This design was run with a modified .lib file in place of the original IHP SG13G2 PDK's. Gate delays, capacitances and power were changed (see the excerpt below), so these are not the results of the original IHP SG13G2. The PDK's .lef, .gds and wire RC files are unchanged.

File: src/rtl/sm83_bus_responder.sv
// SM83 memory-interface responder: HRAM, IF and IE served locally, all else via ext req/ack.
// Optional bus timeout enabled by defining BUS_TIMEOUT_EN.
module sm83_bus_responder #(
    parameter int TIMEOUT_CYCLES = 255
) (
    input  logic        clk,
    input  logic        rst_n,
    input  logic        cpu_req,
    input  logic        cpu_we,
    input  logic [15:0] cpu_addr,
    input  logic [7:0]  cpu_wdata,
    output logic        cpu_ready,
    output logic [7:0]  cpu_rdata,
    output logic        ext_req,
    output logic        ext_we,
    output logic [15:0] ext_addr,
    output logic [7:0]  ext_wdata,
    input  logic        ext_ack,
    input  logic [7:0]  ext_rdata,
    input  logic [4:0]  irq_set,
    output logic        int_pending,
    output logic        busy_err,
    output logic        timeout_flag
);

    typedef enum logic [1:0] {
        IDLE,
        RESP,
        EXT_WAIT,
        EXT_DONE
    } state_t;

    state_t state, state_nx;

    logic [7:0] hram [0:126];
    logic [7:0] ie;
    logic [4:0] ifr;

    logic       accept;
    logic       hit_hram;
    logic       hit_if;
    logic       hit_ie;
    logic       hit_int;
    logic [7:0] int_rdata;
    logic       tmo;

    assign accept   = (state == IDLE) && cpu_req;
    assign hit_hram = (cpu_addr[15:7] == 9'h1FF) && (cpu_addr[6:0] != 7'h7F);
    assign hit_ie   = (cpu_addr == 16'hFFFF);
    assign hit_if   = (cpu_addr == 16'hFF0F);
    assign hit_int  = hit_hram || hit_ie || hit_if;

`ifdef BUS_TIMEOUT_EN
    logic [7:0] tmo_cnt;

    always_ff @(posedge clk or negedge rst_n) begin
        if (!rst_n) begin
            tmo_cnt <= 8'd0;
        end else if (accept) begin
            tmo_cnt <= 8'd0;
        end else if (state == EXT_WAIT) begin
            tmo_cnt <= tmo_cnt + 8'd1;
        end
    end

    // Ack in the final cycle takes priority over the forced completion
    assign tmo = (state == EXT_WAIT) && !ext_ack &&
                 (tmo_cnt == 8'(TIMEOUT_CYCLES - 1));
`else
    logic unused_timeout_cfg;

    assign unused_timeout_cfg = ^TIMEOUT_CYCLES;
    assign tmo = 1'b0;
`endif

    always_ff @(posedge clk or negedge rst_n) begin
        if (!rst_n) begin
            state <= IDLE;
        end else begin
            state <= state_nx;
        end
    end

    always_comb begin
        state_nx = state;
        case (state)
            IDLE: begin
                if (cpu_req) begin
                    state_nx = hit_int ? RESP : EXT_WAIT;
                end
            end
            RESP:     state_nx = IDLE;
            EXT_WAIT: begin
                if (ext_ack || tmo) begin
                    state_nx = EXT_DONE;
                end
            end
            EXT_DONE: state_nx = IDLE;
            default:  state_nx = IDLE;
        endcase
    end

    always_comb begin
        cpu_ready = (state == RESP) || (state == EXT_DONE);
        ext_req   = (state == EXT_WAIT);
    end

    always_comb begin
        int_rdata = 8'h00;
        unique case (1'b1)
            hit_ie:  int_rdata = ie;
            hit_if:  int_rdata = {3'b111, ifr};
            default: int_rdata = hram[cpu_addr[6:0]];
        endcase
    end

    // HRAM has no reset; contents are undefined until software writes them
    always_ff @(posedge clk) begin
        if (accept && hit_hram && cpu_we) begin
            hram[cpu_addr[6:0]] <= cpu_wdata;
        end
    end

    always_ff @(posedge clk or negedge rst_n) begin
        if (!rst_n) begin
            cpu_rdata    <= 8'h00;
            ext_we       <= 1'b0;
            ext_addr     <= 16'h0000;
            ext_wdata    <= 8'h00;
            ie           <= 8'h00;
            ifr          <= 5'h00;
            busy_err     <= 1'b0;
            timeout_flag <= 1'b0;
        end else begin
            if (accept && hit_int && !cpu_we) begin
                cpu_rdata <= int_rdata;
            end else if ((state == EXT_WAIT) && ext_ack && !ext_we) begin
                cpu_rdata <= ext_rdata;
            end else if (tmo) begin
                cpu_rdata <= 8'hFF;
            end
            if (accept && !hit_int) begin
                ext_we    <= cpu_we;
                ext_addr  <= cpu_addr;
                ext_wdata <= cpu_wdata;
            end
            if (accept && hit_ie && cpu_we) begin
                ie <= cpu_wdata;
            end
            // A peripheral request beats a simultaneous software clear
            ifr <= ((accept && hit_if && cpu_we) ? cpu_wdata[4:0] : ifr) | irq_set;
            if (cpu_req && (state != IDLE)) begin
                busy_err <= 1'b1;
            end
            if (tmo) begin
                timeout_flag <= 1'b1;
            end
        end
    end

    assign int_pending = |(ie[4:0] & ifr);

endmodule
File: config.mk
export PLATFORM = ihp-sg13g2
export DESIGN_NAME = sm83_bus_responder
export DESIGN_NICKNAME = d
export VERILOG_FILES = /design/src/rtl/sm83_bus_responder.sv
export SDC_FILE = /design/constraint.sdc
export NUM_CORES = 1
export LEC_CHECK = 0
export BUFFER_PORTS_ARGS = -buffer_cell sg13g2_buf_2
export CORE_UTILIZATION = 56
export DETAILED_ROUTE_END_ITERATION = 7
export LIB_FILES = /design/modified/sg13g2_stdcell_typ_1p20V_25C.lib
export MAX_ROUTING_LAYER = Metal4
export PLACE_DENSITY_LB_ADDON = 0.05
export SETUP_SLACK_MARGIN = 0.5
export SLEW_MARGIN = 15
export SYNTH_ARGS = -nofsm -noshare
export SYNTH_HDL_FRONTEND = slang
export SYNTH_SLANG_ARGS = --single-unit
export TNS_END_PERCENT = 1
File: constraint.sdc
create_clock -name clk -period 0.8 [get_ports clk]
set_input_delay 0.08 -clock clk [delete_from_list [all_inputs] [get_ports clk]]
set_output_delay 0.08 -clock clk [all_outputs]
set_load 0.005 [all_outputs]
File: ihp-sg13g2_excerpts/config.mk
# From ihp-sg13g2/config.mk (excerpt)
# A value set with ?= is a default, which the design's own settings replace.
export DONT_USE_CELLS += \
sg13g2_lgcp_1 \
sg13g2_sighold \
sg13g2_slgcp_1 \
sg13g2_dfrbp_2
export IO_PLACER_V ?= Metal2
export IO_PLACER_H ?= Metal3
export CORE_MARGIN ?= 17.5
export PLACE_DENSITY ?= 0.65
export MIN_ROUTING_LAYER    ?= Metal2
export MAX_ROUTING_LAYER    ?= Metal5
File: ihp-sg13g2_excerpts/tech.lef
# From ihp-sg13g2/lef/sg13g2_tech.lef (excerpt)
LAYER Metal2
  TYPE ROUTING ;
  DIRECTION VERTICAL ;
  PITCH 0.48 ;
  WIDTH 0.20 ;
END Metal2
LAYER Metal3
  TYPE ROUTING ;
  DIRECTION HORIZONTAL ;
  PITCH 0.42 ;
  WIDTH 0.20 ;
END Metal3
LAYER Metal4
  TYPE ROUTING ;
  DIRECTION VERTICAL ;
  PITCH 0.48 ;
  WIDTH 0.20 ;
END Metal4
LAYER Metal5
  TYPE ROUTING ;
  DIRECTION HORIZONTAL ;
  PITCH 0.42 ;
  WIDTH 0.20 ;
END Metal5
# From ihp-sg13g2/lef/sg13g2_stdcell.lef (excerpt)
SITE CoreSite
  CLASS CORE ;
  SIZE 0.48 BY 3.78 ;
END CoreSite
File: ihp-sg13g2_excerpts/setRC.tcl
# From ihp-sg13g2/setRC.tcl (excerpt)
# Resistance in kohm and capacitance in pF, per um of wire. Final timing uses extracted values instead.
set_layer_rc -layer Metal2 -resistance 2.53519E-03 -capacitance 1.69121E-04
set_layer_rc -layer Metal3 -resistance 1.54329E-03 -capacitance 1.82832E-04
set_layer_rc -layer Metal4 -resistance 6.31424E-04 -capacitance 1.66454E-04
set_layer_rc -layer Metal5 -resistance 6.84051E-04 -capacitance 8.57431E-05
set_wire_rc -signal -resistance 2.07259E-03 -capacitance 1.73072E-04
set_wire_rc -clock -resistance 2.48603E-03 -capacitance 1.44812E-04
File: ihp-sg13g2_excerpts/modified/cells.lib
/* modified .lib: these are not the original PDK's values */
/* An excerpt, not the whole library; the values are the modified ones that the flow read. Cells:
   for some kinds of gate, the type with the most total area after synthesis of run 1. Some cells of
   the worst setup path after synthesis of run 1 are included. Delay tables are given for some arcs
   of that path, cut to the rows and columns near its slews and loads. Where several tables fit an
   arc's edges, the slowest sets its delay; tables that set no delay on this path are left out. The
   other tables are samples, cut to their first index points. Other cells, attributes and tables are
   omitted. */
/* /design/modified/sg13g2_stdcell_typ_1p20V_25C.lib (modified) */
library (sg13g2_stdcell_typ_1p20V_25C) {
  delay_model : table_lookup;
  capacitive_load_unit (1,pf);
  leakage_power_unit : "1pW";
  time_unit : "1ns";
  voltage_unit : "1V";
  nom_voltage : 1.2;
  power_lut_template (POWER_7x7ds1) {
    variable_1 : input_transition_time;
    variable_2 : total_output_net_capacitance;
  }
  lu_table_template (TIMING_DELAY_7x7ds1) {
    variable_1 : input_net_transition;
    variable_2 : total_output_net_capacitance;
  }
  power_lut_template (passive_POWER_7x1ds1) {
    variable_1 : input_transition_time;
  }
  cell (sg13g2_a22oi_1) {
    area : 10.8486;
    cell_leakage_power : 80.5417;
    pin (Y) {
      direction : "output";
      function : "!((A1*A2)+(B1*B2))";
      timing () {
        related_pin : "A1";
        timing_sense : negative_unate;
        timing_type : combinational;
        cell_rise (TIMING_DELAY_7x7ds1) {
          index_1 ("0.0186, 0.0966, 0.174");
          index_2 ("0.001, 0.0234, 0.039");
          values ( \
            "0.0367712, 0.126174, 0.187504", \
            "0.055779, 0.148822, 0.210406", \
            "0.0670823, 0.167674, 0.229808" \
          );
        }
      }
      internal_power () {
        related_pin : "B2";
        rise_power (POWER_7x7ds1) {
          index_1 ("0.0186, 0.0966");
          index_2 ("0.001, 0.0234, 0.039");
          values ( \
            "0.00484519, 0.00530271, 0.00528062", \
            "0.00434936, 0.00487933, 0.00499245" \
          );
        }
      }
    }
    pin (A1) {
      direction : "input";
      capacitance : 0.00279325;
      rise_capacitance : 0.00277251;
      fall_capacitance : 0.00281399;
    }
    pin (A2) {
      direction : "input";
      capacitance : 0.00278612;
      rise_capacitance : 0.00283235;
      fall_capacitance : 0.0027399;
    }
    pin (B1) {
      direction : "input";
      capacitance : 0.00273408;
      rise_capacitance : 0.00285754;
      fall_capacitance : 0.00261063;
    }
    pin (B2) {
      direction : "input";
      capacitance : 0.00271385;
      rise_capacitance : 0.00277091;
      fall_capacitance : 0.0026568;
    }
  }
  cell (sg13g2_and2_1) {
    area : 9.072;
    cell_leakage_power : 110.088;
    pin (X) {
      direction : "output";
      function : "(A*B)";
    }
    pin (A) {
      direction : "input";
      capacitance : 0.00244086;
      rise_capacitance : 0.0024426;
      fall_capacitance : 0.00243911;
    }
    pin (B) {
      direction : "input";
      capacitance : 0.00243468;
      rise_capacitance : 0.00248592;
      fall_capacitance : 0.00238343;
    }
  }
  cell (sg13g2_and4_1) {
    area : 14.5152;
    pin (X) {
      direction : "output";
      function : "(A*B*C*D)";
      timing () {
        related_pin : "B";
        timing_sense : positive_unate;
        timing_type : combinational;
        cell_rise (TIMING_DELAY_7x7ds1) {
          index_1 ("0.0186, 0.0966, 0.174");
          index_2 ("0.001, 0.0234");
          values ( \
            "0.117376, 0.193933", \
            "0.144482, 0.221301", \
            "0.166115, 0.244278" \
          );
        }
      }
    }
    pin (A) {
      direction : "input";
      capacitance : 0.00227498;
      rise_capacitance : 0.00226214;
      fall_capacitance : 0.00228781;
    }
    pin (B) {
      direction : "input";
      capacitance : 0.00239596;
      rise_capacitance : 0.00242905;
      fall_capacitance : 0.00236286;
    }
    pin (C) {
      direction : "input";
      capacitance : 0.00239154;
      rise_capacitance : 0.00243357;
      fall_capacitance : 0.00234951;
    }
    pin (D) {
      direction : "input";
      capacitance : 0.00239918;
      rise_capacitance : 0.00245028;
      fall_capacitance : 0.00234808;
    }
  }
  cell (sg13g2_buf_2) {
    area : 9.072;
    pin (X) {
      direction : "output";
      function : "A";
      timing () {
        related_pin : "A";
        timing_sense : positive_unate;
        timing_type : combinational;
        cell_rise (TIMING_DELAY_7x7ds1) {
          index_1 ("0.0186, 0.0966");
          index_2 ("0.001, 0.0468, 0.078");
          values ( \
            "0.0358837, 0.0807693, 0.108779", \
            "0.0598454, 0.105423, 0.133402" \
          );
        }
      }
    }
    pin (A) {
      direction : "input";
      capacitance : 0.00277642;
      rise_capacitance : 0.00282278;
      fall_capacitance : 0.00273005;
    }
  }
  cell (sg13g2_buf_8) {
    area : 23.5872;
    cell_leakage_power : 457.175;
    pin (X) {
      direction : "output";
      function : "A";
    }
    pin (A) {
      direction : "input";
      capacitance : 0.00907973;
      rise_capacitance : 0.00923138;
      fall_capacitance : 0.00892808;
    }
  }
  cell (sg13g2_dfrbpq_1) {
    area : 48.9888;
    cell_leakage_power : 290.994;
    pin (Q) {
      direction : "output";
      function : "IQ";
      timing () {
        related_pin : "CLK";
        timing_sense : non_unate;
        timing_type : rising_edge;
        cell_rise (TIMING_DELAY_7x7ds1) {
          index_1 ("0.0186, 0.0966, 0.174");
          index_2 ("0.001, 0.0234, 0.039");
          values ( \
            "0.106292, 0.150658, 0.180113", \
            "0.13184, 0.176597, 0.206131", \
            "0.149295, 0.19397, 0.223496" \
          );
        }
      }
    }
    pin (CLK) {
      direction : "input";
      capacitance : 0.00232653;
      rise_capacitance : 0.00249425;
      fall_capacitance : 0.00213085;
      internal_power () {
        rise_power (passive_POWER_7x1ds1) {
          index_1 ("0.0186, 0.0966");
          values ( \
            "0.0156865, 0.0151379" \
          );
        }
      }
    }
    pin (D) {
      direction : "input";
      capacitance : 0.00119248;
      rise_capacitance : 0.00118401;
      fall_capacitance : 0.00120096;
    }
    pin (RESET_B) {
      direction : "input";
      capacitance : 0.00427279;
      rise_capacitance : 0.00428114;
      fall_capacitance : 0.00426584;
    }
    ff (IQ,IQN) {
      clear : "RESET_B'";
      clocked_on : "CLK";
      next_state : "D";
    }
  }
  cell (sg13g2_inv_1) {
    area : 5.4432;
    cell_leakage_power : 44.1022;
    pin (Y) {
      direction : "output";
      function : "!(A)";
      timing () {
        related_pin : "A";
        timing_sense : negative_unate;
        timing_type : combinational;
        cell_rise (TIMING_DELAY_7x7ds1) {
          index_1 ("0.0186, 0.0966, 0.174");
          index_2 ("0.001, 0.0234, 0.039");
          values ( \
            "0.0119275, 0.0492402, 0.0743195", \
            "0.0231034, 0.0738798, 0.0999584", \
            "0.0286864, 0.0933974, 0.122517" \
          );
        }
      }
    }
    pin (A) {
      direction : "input";
      capacitance : 0.00232263;
      rise_capacitance : 0.00236455;
      fall_capacitance : 0.00228073;
    }
  }
  cell (sg13g2_mux2_1) {
    area : 18.144;
    cell_leakage_power : 110.853;
    pin (X) {
      direction : "output";
      function : "(!S*A0)+(S*A1)";
      timing () {
        related_pin : "S";
        timing_sense : negative_unate;
        timing_type : combinational;
        when : "(A0 * !A1)";
        cell_fall (TIMING_DELAY_7x7ds1) {
          index_1 ("0.0186, 0.0966");
          index_2 ("0.001, 0.0234, 0.039");
          values ( \
            "0.098411, 0.145326, 0.170976", \
            "0.122114, 0.168978, 0.194715" \
          );
        }
      }
      internal_power () {
        related_pin : "S";
        rise_power (POWER_7x7ds1) {
          index_1 ("0.0186, 0.0966, 0.174");
          index_2 ("0.001, 0.0234");
          values ( \
            "0.00880447, 0.00917365", \
            "0.00871587, 0.00906633", \
            "0.0086856, 0.00896739" \
          );
        }
      }
    }
    pin (A0) {
      direction : "input";
      capacitance : 0.00291958;
      rise_capacitance : 0.00296416;
      fall_capacitance : 0.00287498;
    }
    pin (A1) {
      direction : "input";
      capacitance : 0.00302884;
      rise_capacitance : 0.00307325;
      fall_capacitance : 0.00298444;
    }
    pin (S) {
      direction : "input";
      capacitance : 0.00530283;
      rise_capacitance : 0.00535142;
      fall_capacitance : 0.00525423;
    }
  }
  cell (sg13g2_nand2_1) {
    area : 7.2576;
    cell_leakage_power : 39.8103;
    pin (Y) {
      direction : "output";
      function : "!(A*B)";
    }
    pin (A) {
      direction : "input";
      capacitance : 0.0026262;
      rise_capacitance : 0.00266415;
      fall_capacitance : 0.00258824;
    }
    pin (B) {
      direction : "input";
      capacitance : 0.00271009;
      rise_capacitance : 0.00281739;
      fall_capacitance : 0.00260278;
    }
  }
  cell (sg13g2_nand2_2) {
    area : 10.8864;
    pin (Y) {
      direction : "output";
      function : "!(A*B)";
      timing () {
        related_pin : "A";
        timing_sense : negative_unate;
        timing_type : combinational;
        cell_rise (TIMING_DELAY_7x7ds1) {
          index_1 ("0.0186, 0.0966");
          index_2 ("0.001, 0.0468, 0.078");
          values ( \
            "0.011858, 0.050282, 0.0754383", \
            "0.0226037, 0.0750242, 0.101053" \
          );
        }
      }
    }
    pin (A) {
      direction : "input";
      capacitance : 0.00508837;
      rise_capacitance : 0.00517264;
      fall_capacitance : 0.00500412;
    }
    pin (B) {
      direction : "input";
      capacitance : 0.00519895;
      rise_capacitance : 0.0054166;
      fall_capacitance : 0.00498129;
    }
  }
  cell (sg13g2_nor2_1) {
    area : 7.2576;
    cell_leakage_power : 66.3388;
    pin (Y) {
      direction : "output";
      function : "!(A+B)";
    }
    pin (A) {
      direction : "input";
      capacitance : 0.00328393;
      rise_capacitance : 0.00325315;
      fall_capacitance : 0.00331471;
    }
    pin (B) {
      direction : "input";
      capacitance : 0.00315258;
      rise_capacitance : 0.00323219;
      fall_capacitance : 0.00307297;
    }
  }
  cell (sg13g2_nor2_2) {
    area : 10.8864;
    pin (Y) {
      direction : "output";
      function : "!(A+B)";
      timing () {
        related_pin : "A";
        timing_sense : negative_unate;
        timing_type : combinational;
        cell_fall (TIMING_DELAY_7x7ds1) {
          index_1 ("0.0186, 0.0966, 0.174");
          index_2 ("0.001, 0.0234");
          values ( \
            "0.0122953, 0.0264248", \
            "0.0254227, 0.0478223", \
            "0.0328062, 0.0622898" \
          );
        }
      }
    }
    pin (A) {
      direction : "input";
      capacitance : 0.00626759;
      rise_capacitance : 0.00621821;
      fall_capacitance : 0.00631696;
    }
    pin (B) {
      direction : "input";
      capacitance : 0.00605267;
      rise_capacitance : 0.00621121;
      fall_capacitance : 0.00589411;
    }
  }
  cell (sg13g2_o21ai_1) {
    area : 9.072;
    cell_leakage_power : 81.0496;
    pin (Y) {
      direction : "output";
      function : "!((A1+A2)*B1)";
      timing () {
        related_pin : "A1";
        timing_sense : negative_unate;
        timing_type : combinational;
        cell_rise (TIMING_DELAY_7x7ds1) {
          index_1 ("0.0186, 0.0966");
          index_2 ("0.001, 0.0234");
          values ( \
            "0.0601573, 0.201264", \
            "0.0858135, 0.230429" \
          );
        }
      }
    }
    pin (A1) {
      direction : "input";
      capacitance : 0.00350641;
      rise_capacitance : 0.00360275;
      fall_capacitance : 0.00341008;
    }
    pin (A2) {
      direction : "input";
      capacitance : 0.00347422;
      rise_capacitance : 0.00366864;
      fall_capacitance : 0.00327981;
    }
    pin (B1) {
      direction : "input";
      capacitance : 0.00333802;
      rise_capacitance : 0.0034316;
      fall_capacitance : 0.00324443;
    }
  }
  cell (sg13g2_or2_1) {
    area : 9.072;
    cell_leakage_power : 67.788;
    pin (X) {
      direction : "output";
      function : "(A+B)";
      timing () {
        related_pin : "A";
        timing_sense : positive_unate;
        timing_type : combinational;
        cell_rise (TIMING_DELAY_7x7ds1) {
          index_1 ("0.0186, 0.0966");
          index_2 ("0.001, 0.0234, 0.039");
          values ( \
            "0.030438, 0.0660641, 0.089518", \
            "0.0505064, 0.0864151, 0.109898" \
          );
        }
      }
    }
    pin (A) {
      direction : "input";
      capacitance : 0.0025675;
      rise_capacitance : 0.00255767;
      fall_capacitance : 0.00257732;
    }
    pin (B) {
      direction : "input";
      capacitance : 0.002389;
      rise_capacitance : 0.00244292;
      fall_capacitance : 0.00233508;
    }
  }
  cell (sg13g2_tiehi) {
    area : 7.2576;
    cell_leakage_power : 38.3236;
    pin (L_HI) {
      direction : "output";
      function : "1";
    }
  }
}
The following results are with the modified .lib, not the original.
; Use of the excerpt's cells after synthesis of run 1
[synth_cells_by_type]
columns = cell, count, total_area_um2
row1 = dfrbpq_1, 1065, 52173.1
row2 = mux2_1, 1237, 22444.1
row3 = a22oi_1, 216, 2343.3
row4 = buf_8, 98, 2311.5
row5 = nand2_1, 155, 1124.9
row6 = o21ai_1, 86, 780.2
row7 = buf_2, 82, 743.9
row8 = nand2_2, 50, 544.3
row9 = nor2_1, 75, 544.3
row10 = and2_1, 48, 435.5
row11 = or2_1, 41, 372.0
row12 = and4_1, 15, 217.7
row13 = inv_1, 28, 152.4
row14 = nor2_2, 8, 87.1
row15 = tiehi, 1, 7.3
row16 = types not in the excerpt (23), 818, 9362.3
row17 = total, 4023, 93643.9

; Cell delays on the worst setup path before layout of run 1
; No wires, ideal clock.
[synth_launch]
path_type = input to register
input_arrival_ns = 0.0800
[synth_arcs]
columns = cell, arc, edge_in_out, in_slew_ns, output_load_pF, arc_delay_ns, t_out_ns
row1 = buf_4, A to X, rise to rise, 0.0000, 0.0151, 0.0463, 0.1263
row2 = and4_1, B to X, rise to rise, 0.0203, 0.0028, 0.1242, 0.2505
row3 = buf_2, A to X, rise to rise, 0.0350, 0.0084, 0.0482, 0.2987
row4 = and2_1, B to X, rise to rise, 0.0191, 0.0041, 0.0741, 0.3728
row5 = buf_4, A to X, rise to rise, 0.0282, 0.0219, 0.0596, 0.4324
row6 = or2_1, A to X, rise to rise, 0.0252, 0.0041, 0.0370, 0.4694
row7 = buf_4, A to X, rise to rise, 0.0151, 0.0312, 0.0599, 0.5293
row8 = nor2_2, A to Y, rise to fall, 0.0305, 0.0089, 0.0198, 0.5491
row9 = buf_8, A to X, fall to fall, 0.0158, 0.0245, 0.0448, 0.5939
row10 = buf_8, A to X, fall to fall, 0.0158, 0.0500, 0.0505, 0.6444
row11 = nand2_2, A to Y, fall to rise, 0.0218, 0.0092, 0.0193, 0.6637
row12 = buf_8, A to X, rise to rise, 0.0255, 0.0428, 0.0484, 0.7121
row13 = mux2_1, S to X, rise to fall, 0.0223, 0.0012, 0.1000, 0.8120
[synth_path_end]
t_arrival_ns = 0.8120
required_time_ns = 0.7194
path_slack_ns = -0.0926

The following results are with the modified .lib, not the original.
==> results of run 1 <==
-- metal layers --
metal / GRT usage / vias to the layer above / part of all wire
Metal1: - / 18550 / -
Metal2: 0.3648 / 18321 / 0.48
Metal3: 0.2678 / 1266 / 0.47
Metal4: 0.007312 / 0 / 0.048
Metal5: - / - / 0
-- cells by family (layout without fill, tap and decap cells) --
family	count (synthesis)	after routing	share of synthesized area
AOI/OAI and AO/OA	541	541	0.06470
buffers and inverters	514	1599	0.06851
DFF	1065	1065	0.5571
muxes	1254	1254	0.2466
other	2	1017	0.0001550
and+or+nand+nor	647	647	0.06289
-- final cells by class --
cell class              count  area share
tie cells                1017     0.06143
inverters                  29    0.001344
flip-flops and latches   1065      0.4347
clock buffers             191     0.07179
multi-input cells        2442      0.2939
repair buffers           1379      0.1369
-- worst reg2reg max path: cells and delay by family, from the launching register on --
kind | cells | stage delay, ns
AO/OA/AOI/OAI | 5 | 0.44
AND/OR/NAND/NOR | 1 | 0.07
buffers and inverters | 4 | 0.26
multiplexers | 1 | 0.08
flip-flops | 1 | 0.12
-- where the power goes --
group	internal (uW)	switching [uW]
Clock	36700	16500
Combinational	3650	4320
Sequential	104000	487
Total	145000	21300
-- layout by cell type, fill, tap and decap left out, types with 110 or more instances in the layout --
cell	count
buf_4	147
a22oi_1	216
buf_16	194
a221oi_1	110
buf_1	619
buf_2	314
tiehi	1016
buf_8	271
mux2_1	1236
dfrbpq_1	1034
-- sequential cells by signal, summed over array words and instances (netlist names) --
register	cells
busy_err	1
cpu_rdata	8
ext_addr	16
ext_wdata	8
ext_we	1
hram	1016
ie	8
ifr	5
state	2
-- through the flow --
step / utilization / setup slack [ns]
floorplan: - / -0.06314
detailed placement: 0.6672 / -0.5258
global placement: 0.6671 / -0.5191
finish: 0.7273 / -0.2554
CTS: 0.7253 / -0.2463
global route: 0.7273 / -0.2970
-- what timing repair did --
item	CTS	global route
setup buffers	4	4
gates resized for setup	98	59
setup endpoints to repair	1102	1105
hold buffers	25	0
pin swaps	38	21
hold endpoints to repair	32	0
-- worst max-delay path by stage --
stage	start	end	slack, ns	cells after the start
after floorplan	cpu_addr[1]	hram[27][0]	-0.06	13
after detailed placement	cpu_addr[0]	cpu_rdata[5]	-0.53	13
after global placement	cpu_addr[0]	cpu_rdata[2]	-0.52	14
after global routing	hram[103][6]	cpu_rdata[6]	-0.30	11
after CTS	hram[86][2]	cpu_rdata[2]	-0.25	7
final	hram[102][6]	cpu_rdata[6]	-0.26	11
==> qor.csv, run 1 <==
stage,metric,value,unit
sta,fin_ws,-0.2554,ns
logic_synthesis,synth_cell_type_count,38,
cells_and_area,area.growth.synth_to_final,28.30,%
sta,timing.final.crit_share,1.319,
cells_and_area,design_area,120200,sq um
logic_synthesis,avgSynthCellArea,23.28,sq um
floorplan,die_w,443.9,um
floorplan,coreArea,165200,sq um
sta,grt_setup_unrepaired,true,
run_status,outcome,"complete, but fails checks",
sta,skew,0.01363,ns
place,dp_cells,5899,
cells_and_area,multiInputGateArea,35310,sq um
sta,slew_headroom,0.8733,
setup_path,cp_num_buf_inv,4,
place,dpl_cell_area,110200,sq um
hold_path,hp-start,ext_rdata[4],
clock_tree,cts_buffers,183,
sta,whs,0.05798,ns
clock_tree,clkSinkCount,1065,
place,routabilityCongestion,0.6535,
route,firstDrtPassIters,5,
sta,slew_viol_final,0,
clock_tree,cts_root_buf,buf_16,
sta,tightest_slew,0.3178,ns
place,numPortBuffers,78,
global_route,grt_usage,0.2173,
logic_synthesis,synth_warnings,1,
cells_and_area,nets,6159,
floorplan,start_util,0.5669,
job,drv_cap,0,
setup_path,r2r-end,cpu_rdata[6],
clock_tree,insertion_delay,0.26,ns
logic_synthesis,ys_ff_latch,1065,
global_route,grt_pass1_wl,344700,um
cells_and_area,drive_gt1_frac,0.1783,
route,wl_metal2,117600,um
sta,hold_viol,0,
pwr,finalPower,166100,uW
logic_synthesis,synth_area,93650,sq um
route,wire_per_inst,39.90,um
run_status,violations,"max-fanout violations, negative setup slack",
setup_path,path_cells,"mux2_1, a22oi_1, o21ai_1, buf_4, o21ai_1, buf_2, nand4_1, buf_4, o21ai_1, buf_2, a22oi_1",
logic_synthesis,netlist_instances,4023,
route,drc,0,
pwr,p_per_area,1382,nW/um^2
sta,drv_fanout,1,
route,ant_nets,0,
sta,tns,-135.96,ns
cells_and_area,fillers,6783,
pwr,cellLeakagePower,2.393,uW
clock_tree,path_clk_slew,0.02,ns
clock_tree,h-tree-depth,5,
cells_and_area,antenna-diode-count,0,
setup_path,worstSetupEndpointType,flop,
logic_synthesis,seq_area_frac_synth,0.5571,
floorplan,io_pins,80,
setup_path,critPathLaunchType,flop,
cells_and_area,fin_cells,6123,
setup_path,crit_family,compound AO/OA/AOI/OAI gates,
hold_path,whs_endpoint,cpu_rdata[4],
place,place.detailed.hpwl,188600,um
sta,setup-violations-final,1052,
route,wl_metal4,11810,um
logic_synthesis,ys_top_cells_by_area,"dfrbpq_1 56%, mux2_1 24%, a22oi_1 2.5%",
setup_path,critPathRequiredTime,0.97,ns
setup_path,r2r_setup_slack,-0.26,ns
setup_path,crit_type,flop to flop,
route,initialDrtViolationCount,2844,
setup_path,worstPathMaxFanout,2,
sta,timing.fmax,947.5,MHz
floorplan,fp-row-count,107,
logic_synthesis,synthFlopType,dfrbpq_1,
route,viasPerCell,6.228,
route,vias,38137,
logic_synthesis,synth_common_cells,"1237 x mux2_1, 1065 x dfrbpq_1, 216 x a22oi_1, 169 x buf_1, 155 x nand2_1",
floorplan,die-height,443.9,um
logic_synthesis,synthMostInstantiatedCell,mux2_1,
route,routed_wl,244300,um
hold_path,hold_path_depth,5,
floorplan,die_area,197100,sq um
hold_path,min_path_type,input pin to flop,
setup_path,timing.rr.start,hram[102][6],
setup_path,critPathMaxStageDelay,0.14,ns
setup_path,cpMaxStageDelayCell,o21ai_1,
setup_path,crit_arrival,1.23,ns
global_route,antenna_found_initial,0,
global_route,grt_overflow,0,
pwr,ir_drop,50110,uV
cells_and_area,register_area,52230,sq um
floorplan,nWellTaps,0,
global_route,grt_start_max_net_pins,17,
clock_tree,tritoncts,done,
clock_tree,cts.path.max_buffers,4,
setup_path,rr_worst_depth,11,
global_route,grt_pass1_vias,39831,
logic_synthesis,yosys.area.top_type,dfrbpq_1,
sta,period_minus_slack,1.055,ns
route,metal3_length,114800,um
setup_path,cpMostUsedCell,o21ai_1,
logic_synthesis,synth_top_area_share,0.5571,
Power figures use the tool's default switching activity.
==> run 2, diff against run 1 <==
--- a/config.mk
+++ b/config.mk
@@ -16,4 +16,4 @@
 export SYNTH_ARGS = -nofsm -noshare
 export SYNTH_HDL_FRONTEND = slang
 export SYNTH_SLANG_ARGS = --single-unit
-export TNS_END_PERCENT = 1
+export TNS_END_PERCENT = 20
The following results are with the modified .lib, not the original.
==> qor.csv, run 2 (synthesized netlist as in run 1, its figures left out) <==
stage,metric,value,unit
run_status,violations,"max-fanout violations, negative setup slack",
sta,drv_fanout,1,
sta,skew,0.01367,ns
pwr,p_per_area,1372,nW/um^2
cells_and_area,design_area,120700,sq um
clock_tree,path_clk_slew,0.02,ns
pwr,ir_drop,49740,uV
route,firstDrtPassIters,5,
sta,whs,0.06438,ns
place,place.detailed.hpwl,188600,um
clock_tree,insertion_delay,0.26,ns
setup_path,r2r-end,cpu_rdata[2],
setup_path,timing.rr.start,hram[81][2],
global_route,grt_start_max_net_pins,17,
cells_and_area,area.growth.synth_to_final,28.92,%
sta,slew_headroom,0.8752,
sta,setup-violations-final,1063,
route,vias,38358,
setup_path,rr_worst_depth,7,
sta,fin_ws,-0.2935,ns
setup_path,critPathRequiredTime,0.98,ns
sta,slew_viol_final,0,
floorplan,die_area,197100,sq um
route,ant_nets,0,
global_route,grt_usage,0.2176,
setup_path,crit_arrival,1.27,ns
cells_and_area,drive_gt1_frac,0.1790,
global_route,grt_pass1_wl,345100,um
pwr,cellLeakagePower,2.380,uW
sta,hold_viol,0,
cells_and_area,layout_common_cells,"1237 x mux2_1, 1061 x dfrbpq_1, 1016 x tiehi, 628 x buf_1, 331 x buf_2",
route,initialDrtViolationCount,2700,
global_route,grt_overflow,0,
hold_path,min_path_type,input pin to flop,
clock_tree,cts_buffers,183,
route,viasPerCell,6.228,
cells_and_area,nets,6194,
route,drc,0,
sta,grt_setup_unrepaired,true,
clock_tree,tritoncts,done,
cells_and_area,largest_reg_flops,1016,
floorplan,coreArea,165200,sq um
sta,period_minus_slack,1.093,ns
setup_path,worstPathMaxFanout,8,
floorplan,nWellTaps,0,
route,routed_wl,244900,um
floorplan,start_util,0.5669,
setup_path,r2r_setup_slack,-0.26,ns
place,numPortBuffers,78,
setup_path,worstSetupStartpoint,cpu_addr[0],
run_status,outcome,"complete, but fails checks",
cells_and_area,layout.cells.most_common,mux2_1,
place,dpl_cell_area,110200,sq um
place,routabilityCongestion,0.6535,
route,wire_per_inst,39.76,um
job,drv_cap,0,
sta,tightest_slew,0.3130,ns
global_route,antenna_found_initial,0,
setup_path,worstSetupEndpointType,flop,
global_route,grt_pass1_vias,39876,
floorplan,die_w,443.9,um
clock_tree,h-tree-depth,5,
clock_tree,cts_root_buf,buf_16,
sta,timing.final.crit_share,1.367,
clock_tree,cts.path.max_buffers,4,
sta,timing.fmax,914.5,MHz
setup_path,crit_type,input pin to flop,
clock_tree,clkSinkCount,1065,
floorplan,fp-row-count,107,
setup_path,crit_path_end,cpu_rdata[5],
floorplan,die-height,443.9,um
floorplan,io_pins,80,
setup_path,critPathLaunchType,input pin,
## run 2: cell type report
type	count	area (sq um)
multi-input combinational	2442	35360
timing repair buffer	1414	17020
clock buffer	191	8626
sequential	1065	52180
tie	1017	7381
inverter	29	159.7
antenna	1	5.443
fill	6730	44480
## run 2: repair_timing
action,4_1_cts,5_1_grt
hold buffers,25,0
pin swaps,41,35
resized for setup,110,59
hold endpoints to repair,32,0
setup buffers,26,17
setup endpoints to repair,1102,1105
## run 2: per-stage QoR
stage / power (uW) / utilization / TNS, ns / instances / setup WS [ns]
floorplan: 108400 / - / -35.93 / 5038 / -0.06314
global placement: 112300 / 0.6671 / -290.28 / 5898 / -0.5191
detailed placement: 112400 / 0.6672 / -305.12 / 5899 / -0.5258
CTS: 165100 / 0.7274 / -129.71 / 6141 / -0.2463
global route: 167900 / 0.7308 / -187.01 / 6158 / -0.2971
finish: 165600 / 0.7308 / -161.55 / 6159 / -0.2935
## run 2: per-layer routing
layer	vias up	track usage	wire (um)
Metal1	18625	-	-
Metal3	1289	0.2678	114700
Metal2	18444	0.3662	117800
Metal4	0	0.006659	12340
Metal5	-	-	0
## run 2: worst min-delay path by stage
stage                  from           end  slack (ns)  depth (start not counted)
5_1_grt        ext_rdata[4]  cpu_rdata[4]       0.008                          5
3_5_place_dp    ext_addr[2]   ext_addr[2]        0.19                          2
3_3_place_gp    ext_addr[2]   ext_addr[2]        0.18                          2
4_1_cts        ext_rdata[4]  cpu_rdata[4]       -0.03                          5
2_1_floorplan         rst_n      busy_err        0.15                          0
6_report       ext_rdata[4]  cpu_rdata[4]        0.06                          5
## run 2: worst max-delay path, cell delays in order
cell and delay, ns:
buf_2 0.07, buf_8 0.07, buf_4 0.06, inv_1 0.03
buf_2 0.06, buf_8 0.06, nand3_1 0.02, nand4_1 0.08
o21ai_1 0.27, buf_2 0.10, and4_1 0.15, and4_1 0.15
a22oi_1 0.04
## run 2: power breakdown
group | internal [uW] | switching, uW
combinational | 3370 | 4280
clock | 36700 | 16500
sequential | 104000 | 437
